## src/rtl/grf_wb_arbiter_pkg.sv

```systemverilog
// Shared GRF write-path definitions: register/data widths, the $0 register,
// and the side-result FIFO entry layout {live, a3, wd, pc}.
package grf_defs;

  localparam int unsigned REG_ADDR_W = 5;
  localparam int unsigned DATA_W     = 32;

  localparam logic [REG_ADDR_W-1:0] ZERO_REG = 5'd0;

  // One queued side result; live drops when a younger write to a3 supersedes it.
  typedef struct packed {
    logic                  live;
    logic [REG_ADDR_W-1:0] a3;
    logic [DATA_W-1:0]     wd;
    logic [DATA_W-1:0]     pc;
  } wb_entry_t;

endpackage

```

## src/rtl/grf_wb_arbiter_fifo.sv

```systemverilog
// wb_fifo: synchronous side-result FIFO with kill-by-address.
// Ports:
//   clk, reset        clock, synchronous active-high reset (discards all entries)
//   push, push_entry  enqueue one entry (caller guarantees not full)
//   pop               dequeue head (caller guarantees not empty)
//   kill_en, kill_a3  mark every stored entry, and the entry being pushed, with a3 == kill_a3 dead
//   head, count       current head entry and occupancy
//   live_mask, a3s    per-slot live flag and destination, for the hazard compare
module wb_fifo
  import grf_defs::*;
#(
  parameter int unsigned DEPTH = 2
) (
  input  logic                  clk,
  input  logic                  reset,
  input  logic                  push,
  input  wb_entry_t             push_entry,
  input  logic                  pop,
  input  logic                  kill_en,
  input  logic [REG_ADDR_W-1:0] kill_a3,
  output wb_entry_t             head,
  output logic [$clog2(DEPTH):0] count,
  output logic [DEPTH-1:0]      live_mask,
  output logic [REG_ADDR_W-1:0] a3s [DEPTH]
);

  localparam int unsigned PTR_W = $clog2(DEPTH);
  localparam int unsigned CNT_W = PTR_W + 1;

  wb_entry_t        mem [DEPTH];
  logic [PTR_W-1:0] wr_ptr;
  logic [PTR_W-1:0] rd_ptr;
  logic             push_live;

  // A concurrent pipeline write to the same register supersedes the incoming entry.
  always_comb begin
    push_live = push_entry.live && !(kill_en && (push_entry.a3 == kill_a3));
    head      = mem[rd_ptr];
    for (int unsigned i = 0; i < DEPTH; i++) begin
      live_mask[i] = mem[PTR_W'(i)].live;
      a3s[i]       = mem[PTR_W'(i)].a3;
    end
  end

  // Storage and pointers; popped slots have live cleared so live implies occupied.
  always_ff @(posedge clk) begin
    if (reset) begin
      for (int unsigned i = 0; i < DEPTH; i++) begin
        mem[PTR_W'(i)] <= '0;
      end
      wr_ptr <= '0;
      rd_ptr <= '0;
      count  <= '0;
    end else begin
      for (int unsigned i = 0; i < DEPTH; i++) begin
        if (kill_en && (mem[PTR_W'(i)].a3 == kill_a3)) begin
          mem[PTR_W'(i)].live <= 1'b0;
        end
      end
      if (pop) begin
        mem[rd_ptr].live <= 1'b0;
        rd_ptr           <= rd_ptr + PTR_W'(1);
      end
      if (push) begin
        mem[wr_ptr] <= '{live: push_live, a3: push_entry.a3,
                         wd: push_entry.wd, pc: push_entry.pc};
        wr_ptr      <= wr_ptr + PTR_W'(1);
      end
      case ({push, pop})
        2'b10:   count <= count + CNT_W'(1);
        2'b01:   count <= count - CNT_W'(1);
        default: count <= count;
      endcase
    end
  end

endmodule

```

## src/rtl/grf_wb_arbiter.sv

```systemverilog
// grf_wb_arbiter: shares the single GRF write port between the pipeline
// writeback stage (priority, zero latency) and a queued multi-cycle side unit.
// Ports:
//   clk, reset                      clock, synchronous active-high reset
//   wb_we/a3/wd/pc, wb_ready        pipeline write request and acceptance
//   md_valid/a3/wd/pc, md_ready     side result handshake
//   rs_a, rt_a, hazard              decode sources vs. live queued writes
//   grf_we/a3/wd/pc                 GRF write port (pc for the write log)
module grf_wb_arbiter
  import grf_defs::*;
#(
  parameter int unsigned DEPTH    = 2,
  parameter int unsigned MAX_WAIT = 4
) (
  input  logic                  clk,
  input  logic                  reset,
  input  logic                  wb_we,
  input  logic [REG_ADDR_W-1:0] wb_a3,
  input  logic [DATA_W-1:0]     wb_wd,
  input  logic [DATA_W-1:0]     wb_pc,
  output logic                  wb_ready,
  input  logic                  md_valid,
  output logic                  md_ready,
  input  logic [REG_ADDR_W-1:0] md_a3,
  input  logic [DATA_W-1:0]     md_wd,
  input  logic [DATA_W-1:0]     md_pc,
  input  logic [REG_ADDR_W-1:0] rs_a,
  input  logic [REG_ADDR_W-1:0] rt_a,
  output logic                  hazard,
  output logic                  grf_we,
  output logic [REG_ADDR_W-1:0] grf_a3,
  output logic [DATA_W-1:0]     grf_wd,
  output logic [DATA_W-1:0]     grf_pc
);

  localparam int unsigned CNT_W = $clog2(DEPTH) + 1;
  localparam int unsigned AGE_W = $clog2(MAX_WAIT + 1);

  wb_entry_t             head;
  wb_entry_t             push_entry;
  logic [CNT_W-1:0]      count;
  logic [DEPTH-1:0]      live_mask;
  logic [REG_ADDR_W-1:0] a3s [DEPTH];
  logic [AGE_W-1:0]      age;

  logic head_live;
  logic head_dead;
  logic force_head;
  logic wb_use;
  logic wb_grant;
  logic head_grant;
  logic pop;
  logic push;

  wb_fifo #(.DEPTH(DEPTH)) u_fifo (
    .clk        (clk),
    .reset      (reset),
    .push       (push),
    .push_entry (push_entry),
    .pop        (pop),
    .kill_en    (wb_grant),
    .kill_a3    (wb_a3),
    .head       (head),
    .count      (count),
    .live_mask  (live_mask),
    .a3s        (a3s)
  );

  // Grant/force decisions; writes to $0 are accepted but never use the port.
  always_comb begin
    head_live  = (count != '0) && head.live;
    head_dead  = (count != '0) && !head.live;
    force_head = head_live && (age == AGE_W'(MAX_WAIT));
    wb_use     = wb_we && (wb_a3 != ZERO_REG);
    wb_grant   = !reset && wb_use && !force_head;
    head_grant = !reset && head_live && (!wb_use || force_head);
    // Dead heads drain one per cycle independent of port use.
    pop        = !reset && (head_grant || head_dead);
    wb_ready   = !reset && !force_head;
    md_ready   = !reset && (count < CNT_W'(DEPTH));
    push       = md_valid && md_ready;
    push_entry = '{live: (md_a3 != ZERO_REG), a3: md_a3, wd: md_wd, pc: md_pc};
  end

  // Write-port mux.
  always_comb begin
    grf_we = 1'b0;
    grf_a3 = ZERO_REG;
    grf_wd = '0;
    grf_pc = '0;
    if (wb_grant) begin
      grf_we = 1'b1;
      grf_a3 = wb_a3;
      grf_wd = wb_wd;
      grf_pc = wb_pc;
    end else if (head_grant) begin
      grf_we = 1'b1;
      grf_a3 = head.a3;
      grf_wd = head.wd;
      grf_pc = head.pc;
    end
  end

  // Decode hazard: live queued entries plus a side result entering this cycle.
  always_comb begin
    hazard = 1'b0;
    for (int unsigned i = 0; i < DEPTH; i++) begin
      if (live_mask[i] && (((rs_a != ZERO_REG) && (a3s[i] == rs_a)) ||
                           ((rt_a != ZERO_REG) && (a3s[i] == rt_a)))) begin
        hazard = 1'b1;
      end
    end
    if (push && (md_a3 != ZERO_REG) &&
        (((rs_a != ZERO_REG) && (md_a3 == rs_a)) ||
         ((rt_a != ZERO_REG) && (md_a3 == rt_a)))) begin
      hazard = 1'b1;
    end
  end

  // Age of the live head: counts denied cycles, saturates, clears on pop.
  always_ff @(posedge clk) begin
    if (reset || pop) begin
      age <= '0;
    end else if (head_live && !head_grant && (age != AGE_W'(MAX_WAIT))) begin
      age <= age + AGE_W'(1);
    end
  end

endmodule

```

## config.mk

```make
export PLATFORM = asap7
export DESIGN_NAME = grf_wb_arbiter
export DESIGN_NICKNAME = d
export VERILOG_FILES = /design/src/rtl/grf_wb_arbiter_pkg.sv /design/src/rtl/grf_wb_arbiter_fifo.sv /design/src/rtl/grf_wb_arbiter.sv
export SDC_FILE = /design/constraint.sdc
export NUM_CORES = 1
export LEC_CHECK = 0
export ABC_AREA = 1
export BUFFER_PORTS_ARGS = -buffer_cell BUFx2_ASAP7_75t_R
export CAP_MARGIN = 10
export CELL_PAD_IN_SITES_DETAIL_PLACEMENT = 1
export CELL_PAD_IN_SITES_GLOBAL_PLACEMENT = 2
export CORE_MARGIN = 1.2
export CORE_UTILIZATION = 34
export CORNER = WC
export DETAILED_ROUTE_END_ITERATION = 12
export GPL_TIMING_DRIVEN = 1
export HOLD_SLACK_MARGIN = 8.0
export PLACE_DENSITY = 0.84
export SYNTH_ARGS = -nofsm -noshare
export SYNTH_HDL_FRONTEND = slang
export SYNTH_SLANG_ARGS = --single-unit
```

## constraint.sdc

```tcl
# times in ps, capacitances in fF
create_clock -name clk -period 440 [get_ports clk]
set_input_delay 22 -clock clk [delete_from_list [all_inputs] [get_ports clk]]
set_output_delay 22 -clock clk [all_outputs]
set_load 0.5 [all_outputs]
```

==> out/metrics.csv, run 1 <==
metric,value,unit
Final Util,0.4500,
"antenna viol nets, final",0,
WP data required,418,ps
P_leak,2102,nW
most frequent cells in the layout,"521 x BUFx2, 207 x AO32x1, 153 x INVx1",
total gr overflow,0,
Die X,21.61,um
largest net degree at the start of global routing,72,
vias in the first global route,10400,
Hold WS,15.83,ps
post-synthesis sequential area ratio,0.3441,
Worst setup SP type,flop,
crit end category,output port,
Synth area leaders,"DFFHQNx1 34%, AO32x1 19%, BUFx2 17%",
crit path DAT,540,ps
Crit Path Max Fanout,41,
Synth top area share,0.3441,
Layout fillers,2447,
Final Max Tran Viols,0,
Final min period,561.6,ps
maximum buffer depth of the clock tree,2,
post-synth cell types,32,
status,finished with violations,
CTS tree,done,
clock transition at the registers of the reported paths,24,ps
min-delay src,reset,
share of cells above drive strength 1,0.4976,
setup slack at placement,8.651,ps
H-tree depth,4,
fin crit share,1.276,
Yosys reg bits,148,
dominant cell type by area after synthesis,DFFHQNx1,
die height,21.61,um
Routed WL,3556,um
routability cong.,0.5433,
Pre-Repair DR Iteration Count,4,
RSZ-0062 raised after global routing,true,
"most common cell after layout, fill and taps aside",BUFx2,
Max VDD drop,2.411,mV
ANT cells,0,
skew final,7.159,ps
gr usage total,0.08623,
cell row count,70,
P&R area growth vs syn,29.62,%
synthesized cell area,125.4,um2
WL/cell,2.255,um
CTS sink cnt,148,
Ports,225,
worst skew pair latency,127,ps
clock root cell,BUFx4,
1st-iter DRT viols,207,
register-to-register setup slack,-0.03,ps
Hold Path Class,in2reg,
DP Wirelength,2088,um
PD cells,6679,nW/um2
Slew HR,0.1661,
dominant synthesized flop cell,DFFHQNx1,
max cap viols,0,
first-pass GRT wire length,5140,um
Synthesis Warnings,1,
vias,10840,
async set or reset register ratio after synthesis,0,
setup ws final,-121.6,ps
Mapped Cells,1085,
final hold violations,0,
final setup fails,73,
Max Freq,1.781,GHz
vias per cell,6.876,
Initial Util,0.3471,
# nets final,1576,
hold depth,5,
port bufs,224,
worst slew pin tran,266.8,ps
Setup Crit Path Kind,reg2out,
Worst Hold Endpoint,u_fifo.rd_ptr,
CORE AREA,361.3,um2
failing checks,setup timing,
Num CTS Buffers,17,
Post-Syn Nets,1237,
Post-route DRC,0,
syn_area_per_cell,0.1156,um2
Reg2Reg Depth,9,
RR Endpoint,age[1],
Die Area,466.8,um2
[cell families after synthesis]
family,synth area share
buf+inv,0.2281
compound gates,0.2630
flops,0.3441
simple gates,0.1035
xor+xnor,0.06138
[per-layer routing]
metal  vias to the layer above  GRT usage  wire, um
M7                           -          0         0
M6                           0          0         0
M5                           0    0.02630       130
M4                         150    0.03334       308
M3                         610     0.1813      1821
M2                        5838     0.1776      1296
M1                        4245          -         -
[critical path, stage by stage, from the launching register on]
cell      delay [ps]
DFFHQNx3         109
INVx3             19
NOR2x2            22
OAI21x1           23
OAI21x1           46
NOR2x2            41
BUFx12f           41
AO32x1            63
BUFx3             28
[power by group]
part	internal, mW	leakage [nW]	switching (mW)	total, mW
Sequential	0.373	392	0.0184	0.392
Combinational	0.151	1560	0.152	0.305
Clock	0.261	149	0.128	0.389
[repair_timing]
item,CTS,global route
setup buffers,8,8
pin swaps,4,6
hold buffers,247,96
resized for setup,81,13
endpoints found under the setup margin,72,74
endpoints found under the hold margin,147,65
gates cloned,0,2
[metrics by stage]
step / total power, mW / std cells / cell area, um2 / setup TNS [ps]
after floorplan: 0.6272 / 1085 / 125.4 / 0
after global placement: 0.6420 / 1184 / 126.9 / 0
after detailed placement: 0.6448 / 1184 / 126.9 / 0
after CTS: 1.070 / 1471 / 154.2 / -7569
after global routing: 1.122 / 1577 / 162.6 / -9497
final: 1.086 / 1577 / 162.6 / -7902
[synthesized netlist by cell type, types with 2 or more instances]
master    number
AND2x2         3
OR4x1          2
OR2x2          2
INVx2          2
AO21x1        71
AO32x1       207
OAI21x1       12
DFFHQNx1     148
INVx1        156
BUFx2        284
OR3x1          3
BUFx6f         4
NOR2x2         2
AND3x1        12
NAND2x1       12
NAND2x2        3
NAND3x1        3
NOR2x1        90
AND4x1         4
AOI21x1        7
XOR2x2        18
XNOR2x2       30
[layout make-up]
type | instances | area (um2) | area share
Clock buffer | 29 | 6.809 | 0.04188
Clock inverter | 3 | 0.2770 | 0.001704
Inverter | 160 | 7.173 | 0.04413
Multi-Input combinational cell | 487 | 53.84 | 0.3312
Sequential cell | 148 | 43.22 | 0.2658
Tap cell | 140 | 4.082 | 0.02511
Timing Repair Buffer | 610 | 47.17 | 0.2901
[state kept, by name, indices dropped and copies added, names as in the netlist, named ones only]
register and cells:
u_fifo.wr_ptr 1, u_fifo.count 2, age 3, u_fifo.mem 140, u_fifo.rd_ptr 1
[worst max path at each step]
stage / depth (start not counted) / slack [ps] / end / from
2_1_floorplan: 7 / 16 / grf_a3[0] / u_fifo.count[1]
3_3_place_gp: 6 / 17 / grf_wd[0] / flop
3_5_place_dp: 6 / 9 / grf_wd[3] / flop
4_1_cts: 7 / -113 / grf_pc[24] / flop
5_1_grt: 8 / -142 / grf_pc[27] / flop
6_report: 8 / -122 / grf_pc[20] / flop
(Power assumes the default switching activity.)
==> inputs of run 2 (changes only) <==
==> constraint.sdc (replaced) <==
# times in ps, capacitances in fF
create_clock -name clk -period 440 [get_ports clk]
set_input_delay 22 -clock clk [delete_from_list [all_inputs] [get_ports clk]]
set_output_delay 22 -clock clk [all_outputs]
set_load 10 [all_outputs]
==> run 2 against run 1 <==
  * The flow still finishes with violations (setup timing)
  * Via count grew 2.8%
  * Combinational power grew 19%
  * Sequential power hardly changed
  * Sequential share of layout area down 0.82 points
  * Critical path type unchanged
  * Highest routed layer unchanged
==> out/metrics.csv, run 2 (synthesized netlist as in run 1, its figures left out) <==
metric,value,unit,change
final hold violations,0,,unchanged
crit end category,output port,,
worst slew pin tran,264.0,ps,-2.859 ps
CTS sink cnt,148,,unchanged
Routed WL,3763,um,+5.8%
vias per cell,6.960,,+1.2%
clock transition at the registers of the reported paths,24,ps,about the same
Die X,21.61,um,unchanged
Setup Crit Path Kind,reg2out,,
P_leak,2309,nW,+9.9%
Worst setup SP type,flop,,
Max VDD drop,2.520,mV,+4.5%
RR Endpoint,u_fifo.mem[1][69],,
1st-iter DRT viols,199,,-3.9%
largest stage delay on the critical path,123,ps,+14 ps
# nets final,1601,,+1.6%
crit path DAT,552,ps,+12 ps
Largest regs,"u_fifo.mem x140, age x3, u_fifo.count x2",,
Die Area,466.8,um2,unchanged
Crit Path Max Fanout,36,,-12%
vias in the first global route,10630,,+2.2%
Max Freq,1.744,GHz,-2.1%
CTS tree,done,,
most frequent cells in the layout,"531 x BUFx2, 207 x AO32x1, 153 x INVx1",,
combinational share of power,0.346,,+0.065
M4 routed WL,326,um,+5.8%
first-pass GRT wire length,5410,um,+5.3%
total gr overflow,0,,unchanged
Net Sw Frac,0.3154,,+0.04041
DRT M2 WL,1350,um,+4.2%
cell row count,70,,unchanged
M3 wire len,1933,um,+6.2%
"slowest stage cell, crit path",DFFHQNx3,,
port bufs,224,,unchanged
Hold Path Class,in2reg,,
Worst Hold Endpoint,u_fifo.mem[0][31],,
Final Power,1.051,mW,-3.2%
Layout fillers,2415,,-1.3%
Slew HR,0.1751,,+0.008935
final setup fails,81,,+11%
Reg2Reg Depth,12,,+3
failing checks,setup timing,,
Final Max Tran Viols,0,,unchanged
sequential power share,0.371,,+0.010
power share of the clock group,0.283,,-0.075
Top reg by flops,u_fifo.mem,,
DP Wirelength,2141,um,+2.5%
clock root cell,BUFx4,,
maximum buffer depth of the clock tree,2,,unchanged
post-route setup TNS,-8787,ps,-884.4 ps
Initial Util,0.3471,,unchanged
Final min period,573.5,ps,+11.90 ps
max layer used,M5,,
worst skew pair latency,126,ps,about the same
WP data required,418,ps,about the same
Num CTS Buffers,17,,unchanged
"most common cell after layout, fill and taps aside",BUFx2,,
share of cells above drive strength 1,0.5055,,+0.007908
Post-route DRC,0,,unchanged
min-delay src,md_pc[31],,
PD cells,6266,nW/um2,-6.2%
fin crit share,1.303,,+0.02705
die height,21.61,um,unchanged
CP Cell Sequence,"NOR2x2, OAI21x1, OAI21x1, NOR2x2, BUFx12f, AO32x1, BUFx6f",,
Pre-Repair DR Iteration Count,4,,unchanged
largest net degree at the start of global routing,71,,-1.4%
P&R area growth vs syn,33.74,%,
CORE AREA,361.3,um2,unchanged
status,finished with violations,,
WL/cell,2.349,um,+4.2%
"antenna viol nets, final",0,,unchanged
gr usage total,0.09158,,+0.005348
RSZ-0062 raised after global routing,true,,
net switching power figure,0.3315,mW,+11%
max cap viols,0,,unchanged
vias,11150,,+2.8%
H-tree depth,4,,unchanged
register-to-register setup slack,-44,ps,-44 ps
skew final,7.667,ps,+0.5074 ps
Largest register FFs,140,,unchanged
hold depth,5,,unchanged
Ports,225,,unchanged
Int Pwr,0.7172,mW,-8.6%
setup ws final,-133.5,ps,-11.90 ps
ANT cells,0,,unchanged
routability cong.,0.5449,,+0.29%
==> run 2: changes by cell type in the layout (fill, tap and decap cells not counted), moves of 5 or more <==
cell    previous run  this run
BUFx6f             5        82
BUFx3             75        10
BUFx2            521       531
BUFx24             5         0
==> run 2: area by class of cell <==
cell class | instances | area, um2 | area share
clock buffers | 27 | 4.753 | 0.02834
clock inverters | 5 | 0.4228 | 0.002521
inverters | 160 | 7.188 | 0.04285
multi-input cells | 487 | 53.83 | 0.3209
flip-flops and latches | 148 | 43.22 | 0.2576
well taps | 140 | 4.082 | 0.02434
repair buffers | 635 | 54.24 | 0.3234
==> run 2: worst max-delay path by stage <==
stage / depth (start not counted) / to
after floorplan: 7 / grf_a3[0]
after global placement: 7 / grf_pc[15]
after detailed placement: 7 / grf_pc[15]
after CTS: 6 / grf_pc[1]
after global routing: 7 / grf_pc[15]
final: 7 / grf_pc[15]
==> run 2: power groups by stage <==
stage               sequential [mW]  clock (mW)  combinational, mW
floorplan                     0.400           0              0.262
global placement              0.401           0              0.285
detailed placement            0.402           0              0.287
CTS                           0.390       0.301              0.342
global route                  0.392       0.313              0.381
finish                        0.390       0.297              0.364
==> run 2: through the flow <==
step	instances	hold WS (ps)	utilization	cell area [um2]	setup WS, ps
6_report	1602	20.10	0.4642	167.7	-133.5
3_5_place_dp	1201	66.04	0.3563	128.7	-4.125
2_1_floorplan	1085	42.05	-	126.4	2.170
4_1_cts	1502	-72.67	0.4413	159.4	-127.8
5_1_grt	1602	10.63	0.4642	167.7	-156.3
3_3_place_gp	1201	65.59	0.3563	128.7	0.8064
==> run 2: critical path: cells and delay by family, from the launching register on <==
kind,cells,cell delay [ps]
compound gates,3,133
buf+inv,2,79
flops,1,123
simple gates,2,68
==> run 2: metal layers <==
| layer | global-route usage | up-vias |
|---|---|---|
| M1 | - | 4295 |
| M2 | 0.1894 | 6039 |
| M3 | 0.1937 | 657 |
| M4 | 0.03150 | 159 |
| M5 | 0.02943 | 0 |
| M6 | 0 | 0 |
| M7 | 0 | - |
==> run 2: timing repair <==
action	4_1_cts	5_1_grt
hold buffers	251	92
pin swaps	30	21
hold endpoints to repair	148	62
setup buffers	17	8
resized for setup	219	33
setup endpoints to repair	72	106
cloned	2	0
